File: config.mk
export PLATFORM = asap7
export DESIGN_NAME = irq_pending_latch
export DESIGN_NICKNAME = d
export VERILOG_FILES = /design/src/rtl/irq_pkg.sv /design/src/rtl/req_edge_detect.sv /design/src/rtl/irq_pending_latch.sv
export SDC_FILE = /design/constraint.sdc
export NUM_CORES = 1
export LEC_CHECK = 0
export ABC_CLOCK_PERIOD_IN_PS = 375
export CAP_MARGIN = 20
export CELL_PAD_IN_SITES_DETAIL_PLACEMENT = 1
export CELL_PAD_IN_SITES_GLOBAL_PLACEMENT = 1
export CORE_ASPECT_RATIO = 1.75
export CORE_MARGIN = 1.2
export CORE_UTILIZATION = 35
export CORNER = WC
export DETAILED_ROUTE_END_ITERATION = 10
export DONT_BUFFER_PORTS = 1
export HOLD_SLACK_MARGIN = 8.0
export PLACE_DENSITY_LB_ADDON = 0.1
export SYNTH_ARGS = -nofsm -noshare
export SYNTH_HDL_FRONTEND = slang
export SYNTH_SLANG_ARGS = --single-unit
File: constraint.sdc
# times in ps, capacitances in fF
create_clock -name clk -period 375 [get_ports clk]
set_input_delay 56.25 -clock clk [delete_from_list [all_inputs] [get_ports clk]]
set_output_delay 56.25 -clock clk [all_outputs]
set_load 1 [all_outputs]
File: src/rtl/irq_pkg.sv
// rtl/irq_pkg.sv - shared widths and one-hot helpers for the interrupt pending latch
package irq_pkg;

    localparam int IRQ_WIDTH = 8;
    localparam int IRQ_IDX_W = 3;

    // Highest set bit of v as a one-hot vector; zero when v is zero.
    function automatic logic [IRQ_WIDTH-1:0] msb_onehot(input logic [IRQ_WIDTH-1:0] v);
        logic [IRQ_WIDTH-1:0] r;
        r = '0;
        // Ascending scan so the last hit (highest index) overwrites lower ones.
        for (int i = 0; i < IRQ_WIDTH; i++) begin
            if (v[i]) begin
                r    = '0;
                r[i] = 1'b1;
            end
        end
        return r;
    endfunction

    // Decode an index to a one-hot line select; zero when disabled or out of range.
    function automatic logic [IRQ_WIDTH-1:0] idx_to_onehot(input logic [IRQ_IDX_W-1:0] idx,
                                                            input logic                 en);
        logic [IRQ_WIDTH-1:0] r;
        r = '0;
        for (int i = 0; i < IRQ_WIDTH; i++) begin
            if (en && (idx == IRQ_IDX_W'(i))) begin
                r[i] = 1'b1;
            end
        end
        return r;
    endfunction

endpackage

File: src/rtl/req_edge_detect.sv
// rtl/req_edge_detect.sv - per-line request event detection (rising edge or level)
module req_edge_detect
    import irq_pkg::*;
#(
    parameter int WIDTH     = IRQ_WIDTH,
    parameter int EDGE_MODE = 1
) (
    input  logic             clk,
    input  logic             rst,
    input  logic [WIDTH-1:0] req_in,
    output logic [WIDTH-1:0] req_event_o
);

    logic [WIDTH-1:0] req_d_q;

    // Previous-cycle copy of the request lines; cleared by reset so a line
    // held high through reset is seen as a fresh rising edge afterwards.
    always_ff @(posedge clk) begin
        if (rst) begin
            req_d_q <= '0;
        end else begin
            req_d_q <= req_in;
        end
    end

    // Select edge or level capture; both operands are always referenced.
    assign req_event_o = (EDGE_MODE != 0) ? (req_in & ~req_d_q) : req_in;

endmodule

File: src/rtl/irq_pending_latch.sv
// rtl/irq_pending_latch.sv - sticky pending bits with masked one-hot grant for the 8-to-3 encoder
module irq_pending_latch
    import irq_pkg::*;
#(
    parameter int WIDTH     = IRQ_WIDTH,
    parameter int IDX_W     = IRQ_IDX_W,
    parameter int EDGE_MODE = 1
) (
    input  logic             clk,
    input  logic             rst,
    input  logic [WIDTH-1:0] req_in,
    input  logic [WIDTH-1:0] mask,
    input  logic             ack,
    input  logic [IDX_W-1:0] ack_idx,
    output logic [WIDTH-1:0] pending,
    output logic [WIDTH-1:0] grant_onehot,
    output logic             grant_valid,
    output logic [WIDTH-1:0] overflow
);

    logic [WIDTH-1:0] req_event;
    logic [WIDTH-1:0] clr;
    logic [WIDTH-1:0] pending_d, pending_q;
    logic [WIDTH-1:0] overflow_d, overflow_q;
    logic [WIDTH-1:0] grant_d, grant_q;
    logic             grant_valid_d, grant_valid_q;

    req_edge_detect #(
        .WIDTH     (WIDTH),
        .EDGE_MODE (EDGE_MODE)
    ) u_req_edge_detect (
        .clk         (clk),
        .rst         (rst),
        .req_in      (req_in),
        .req_event_o (req_event)
    );

    // Next-state: ack clears, new events set (set wins on collision); overflow
    // records an event landing on a line already pending and not being cleared.
    // Grant is computed from next-state pending so it lines up with pending.
    always_comb begin
        clr           = idx_to_onehot(ack_idx, ack);
        pending_d     = (pending_q & ~clr) | req_event;
        overflow_d    = (overflow_q & ~clr) | (req_event & pending_q & ~clr);
        grant_d       = msb_onehot(pending_d & mask);
        grant_valid_d = |(pending_d & mask);
    end

    // All outputs registered; reset discards every piece of pending state.
    always_ff @(posedge clk) begin
        if (rst) begin
            pending_q     <= '0;
            overflow_q    <= '0;
            grant_q       <= '0;
            grant_valid_q <= 1'b0;
        end else begin
            pending_q     <= pending_d;
            overflow_q    <= overflow_d;
            grant_q       <= grant_d;
            grant_valid_q <= grant_valid_d;
        end
    end

    assign pending      = pending_q;
    assign overflow     = overflow_q;
    assign grant_onehot = grant_q;
    assign grant_valid  = grant_valid_q;

endmodule

# == Word-level counts from Yosys, hierarchy flattened ==
# Index checks and enable logic that the tools add are counted.
# totals
memories,0
mem_bits_ro,0
in_bits,22
elab_cells,62
latchBits,0
regBits,33
ram_bits,0
out_inout_bits,25
# op_classes
n_eq_ne,7
mul,0
n_reduce_logical,17
div_mod_pow,0
order_cmp,0
shifts,0
n_mux,16
bitwise_logic,10
add_sub_neg,0
# op_table
op,n
two-way mux 8 bit,7
AND 8 bit,6
inverter 8 bit,2
bitwise OR 8 bit,2
OR reduction 8 bit,2
equality test 3 bit (second input constant),4
two-way mux 1 bit,9
logical AND 1 bit,8
OR reduction 7 bit,1
equality test 3 x 2 -> 1 bit (second input constant),2
OR reduction 6 bit,1
OR reduction 5 bit,1
OR reduction 4 bit,1
equality test 3 x 1 -> 1 bit (second input constant),1
logical NOT 3 bit,1
OR reduction 3 bit,1
OR reduction 2 bit,1

# == Logic depth before layout (Yosys ltp) ==
# logic_depth
word_depth,15
ltp_mapped,6
mapped_depth_nobuf,5

# == Hierarchy ==
# Synthesis repeated with hierarchy kept, for this count alone.
# unflattened
hier_cells,166
area_unflattened_um2,20.733
# modules_own_cells
mod,seq_area_each_um2,n_inst,area_per_inst_um2,cells_each
irq_pending_latch,7.290,1,16.913,141
req_edge_detect,2.333,1,3.820,25

# == Worst setup path before layout ==
# Ideal clock, no wire load.
# synth_path
path_type,register -> register
from,reg u_req_edge_detect.req_d_q[6]
to,reg grant_q[0] (netlist: grant_onehot[0])
required_ps,345.1
synth_period_minus_slack_ps,359.7
path_buffers,0
path_stages_with_launch,6
path_slack_ps,15.3
arrival_ps,329.8
setup_ps,29.9
cell_sequence,DFFHQNx1 > AND2x2 > OR4x1 > AOI22x1 > AND3x2 > AND5x2
# synth_between
elab_chain_cells,5
# synth_lines
element,line,source
"start, declared",req_edge_detect.sv:14,logic [WIDTH-1:0] req_d_q;
"start signal, assigned",req_edge_detect.sv:22,req_d_q <= req_in;
inverter 8 bit,req_edge_detect.sv:27,assign req_event_o = (EDGE_MODE != 0) ? (req_in & ~req_d_q) : req_in;
AND 8 bit,req_edge_detect.sv:27,
bitwise OR 8 bit,irq_pending_latch.sv:43,pending_d = (pending_q & ~clr) | req_event;
AND 8 bit,irq_pending_latch.sv:45,grant_d = msb_onehot(pending_d & mask);
OR reduction 8 bit (no line),n/a,
"end signal, assigned",irq_pending_latch.sv:59,grant_q <= grant_d;
"end, declared",irq_pending_latch.sv:25,"logic [WIDTH-1:0] grant_d, grant_q;"
# No other way between the ends.
# A chain may end at the register's enable or synchronous reset.

# == Worst setup path in the final report ==
# Same ends and word-level chain as after synthesis.

==> impl_metrics.py <==
metrics = {
    "timing": {
        "fmax_ghz": 2.75,
        "slew_headroom": 0.684,
        "setup_viol": 0,
        "slew_violations": 0,
        "fin_crit_ps": 363,
        "hold_viol_final": 0,
        "tightestPinTransition_ps": 101,
        "setup_slack_ps": 11.7,
        "min_period_over_period": 0.969,
        "fin_tns_setup_ps": 0,
        "clock_skew_ps": 5.94,
    },
    "floorplanning": {
        "core_sq_um": 58.3,
        "fp.dieH_um": 12.7,
        "initial_core_util": 0.363,
        "die_area_sq_um": 105,
        "die_w_um": 8.28,
        "rows": 37,
        "ioPinCount": 47,
    },
    "global_route": {
        "grt_pass1_wl_um": 742,
        "grt_use_m3": 0.117,
        "grt_pass1_vias": 1563,
        "grt_use_m4": 0.0286,
        "grt_use_total": 0.0562,
        "grt_busiest_layer": "M3",
        "grt_max_degree": 15,
        "use_m2": 0.102,
        "gr-total-overflow": 0,
    },
    "cts": {
        "numCtsBuffers": 5,
        "path_clk_slew_ps": 45,
        "clock_sinks": 33,
        "root_buffer": "BUFx2",
        "cts_buffer_depth": 2,
        "cts_tree": "done",
        "cts-resized-gates": 0,
        "htree_num_levels": 2,
        "clk_latency_ps": 74,
    },
    "worst_hold_path": {
        "whs_path_depth": 3,
        "hp-class": "input pin to flip-flop",
    },
    "synthesis": {
        "syn_nets": 194,
        "synth_seq_cells": 33,
        "yosys.area_share.simple": 0.295,
        "netlist_instances": 172,
        "synth_xor_area_frac": 0,
        "synth_area_sq_um": 21.2,
        "syn-mean-instance-area_sq_um": 0.123,
        "synthDistinctLibCells": 23,
        "synthAdderAreaFrac": 0,
        "synth_comb_area_leader": "simple AND/OR/NAND/NOR gates",
        "synth_compound_area_frac": 0.140,
        "synth_warnings": 1,
        "yosysSeqAreaShare": 0.455,
    },
    "final_layout": {
        "area_delta_synth_final_pct": 21.2,
        "n_antenna_cell": 0,
        "drive_above_1_share": 0.383,
        "finalNonFillerCells": 280,
        "fin_nets": 228,
        "multi_input_area_sq_um": 9.20,
        "fillCellCount": 406,
        "regArea_sq_um": 9.62,
        "design_area_sq_um": 25.7,
    },
    "worst_setup_path": {
        "crit_chain": "AND2x2 -> OR4x1 -> AOI22x1 -> AND3x2 -> AND5x2",
        "crit_arrival_ps": 416,
        "cp_max_fo": 5,
        "startpoint_type": "flip-flop",
        "critical_path.max_stage_delay_ps": 87,
        "endpoint_kind": "flip-flop",
        "crit_type": "flip-flop to flip-flop",
        "reg2reg_depth": 5,
        "required_ps": 428,
        "slowest_stage": "DFFHQNx1",
    },
    "place": {
        "pre_cts_slack_ps": 8.27,
        "io_buffers": 0,
        "routabilityCongestion": 0.540,
        "place_area_sq_um": 22.9,
        "dp.cells": 243,
        "dp_hpwl_um": 358,
    },
    "run": {
        "drv_cap": 0,
    },
    "routing": {
        "drtPass1Iterations": 2,
        "vias_per_cell": 5.20,
        "drtIter0Drc": 32,
        "route.detailed.drc": 0,
        "route.m3.wl_um": 231,
        "wl_um": 458,
        "m4_length_um": 42,
        "vias": 1457,
        "antenna_left": 0,
        "m2_length_um": 159,
        "wl_per_cell_um": 1.64,
    },
    "power_and_ir_drop": {
        "p_per_area_nw_per_um2": 6200,
        "p_leak_uw": 0.266,
        "ir_drop_mv": 2.90,
    },
    "outcome": {
        "status": "complete, no violations",
    },
}
-- routing by layer --
layer,share of wire,up-vias
M1,-,615
M2,0.35,747
M3,0.50,71
M4,0.092,24
M5,0.055,0
M6,0,0
M7,0,-
-- worst paths after layout --
| kind | startpoint | to | slack (ps) |
|---|---|---|---|
| max reg2reg | u_req_edge_detect.req_d_q[6]$_SDFF_PP0_ | grant_onehot[0]$_SDFF_PP0_ | 12 |
| min | mask[0] | grant_valid$_SDFF_PP0_ | 13 |
| max | u_req_edge_detect.req_d_q[6]$_SDFF_PP0_ | grant_onehot[0]$_SDFF_PP0_ | 12 |
| min reg2reg | pending[5]$_SDFF_PP0_ | pending[5]$_SDFF_PP0_ | 112 |
-- cell type report --
| class | count | area share |
|---|---|---|
| inverters | 41 | 0.0699 |
| repair buffers | 32 | 0.0909 |
| flip-flops and latches | 33 | 0.375 |
| clock buffers | 7 | 0.0216 |
| multi-input cells | 93 | 0.359 |
| well taps | 74 | 0.0841 |
-- kinds of logic after synthesis --
family,Yosys count
buffers and inverters,46
AOI/OAI and AO/OA,28
DFF,33
and+or+nand+nor,65
-- per-stage QoR --
step,hold slack [ps],utilization,power (uW)
2_1_floorplan,59.1,-,115
3_3_place_gp,50.4,0.393,115
3_5_place_dp,50.5,0.393,116
4_1_cts,8.30,0.435,160
5_1_grt,8.14,0.440,165
6_report,12.7,0.440,159
-- Yosys cell counts, drive strengths merged --
| master | number | area share |
|---|---|---|
| BUF | 5 | 0.026 |
| DFFHQN | 33 | 0.45 |
| AND3 | 6 | 0.025 |
| OA211 | 1 | 0.0055 |
| OAI21 | 3 | 0.017 |
| OR3 | 8 | 0.033 |
| NAND2 | 13 | 0.056 |
| AND2 | 16 | 0.066 |
| AO21 | 4 | 0.017 |
| AND5 | 2 | 0.019 |
| AND4 | 10 | 0.050 |
| NOR2 | 6 | 0.025 |
| AOI22 | 2 | 0.014 |
| OA21 | 17 | 0.082 |
| AOI21 | 1 | 0.0055 |
| INV | 41 | 0.085 |
| OR4 | 4 | 0.019 |
-- worst max-delay path: cells and delay by family (launching register included) --
| family | cells | cell delay, ps |
|---|---|---|
| DFF | 1 | 87 |
| and+or+nand+nor | 4 | 226 |
| AOI/OAI and AO/OA | 1 | 30 |
-- power breakdown --
group | internal (uW) | switching [uW] | total (uW) | leakage, uW
Combinational | 14.9 | 13.0 | 28.1 | 0.168
Clock | 16.4 | 25.3 | 41.7 | 0.00754
Sequential | 86.5 | 2.78 | 89.4 | 0.0912
-- repair_timing --
action	in CTS	in global routing
hold endpoints to repair	30	2
hold buffers	26	2
setup buffers	0	2
endpoints found under the setup margin	0	3
-- cells in the final DEF (no fill, tap or decap), drive strengths merged, types with 2 or more instances in the layout --
| master | Yosys | final |
|---|---|---|
| AND2 | 16 | 16 |
| AND3 | 6 | 6 |
| AND4 | 10 | 10 |
| AND5 | 2 | 2 |
| AO21 | 4 | 4 |
| AOI22 | 2 | 2 |
| BUF | 5 | 39 |
| DFFHQN | 33 | 33 |
| INV | 41 | 41 |
| NAND2 | 13 | 13 |
| NOR2 | 6 | 6 |
| OA21 | 17 | 17 |
| OAI21 | 3 | 3 |
| OR3 | 8 | 8 |
| OR4 | 4 | 4 |
-- state kept, by name, indices dropped and copies added, names as in the netlist --
| register | count |
|---|---|
| grant_onehot | 8 |
| grant_valid | 1 |
| overflow | 8 |
| pending | 8 |
| u_req_edge_detect.req_d_q | 8 |
(Power assumes the default switching activity.)
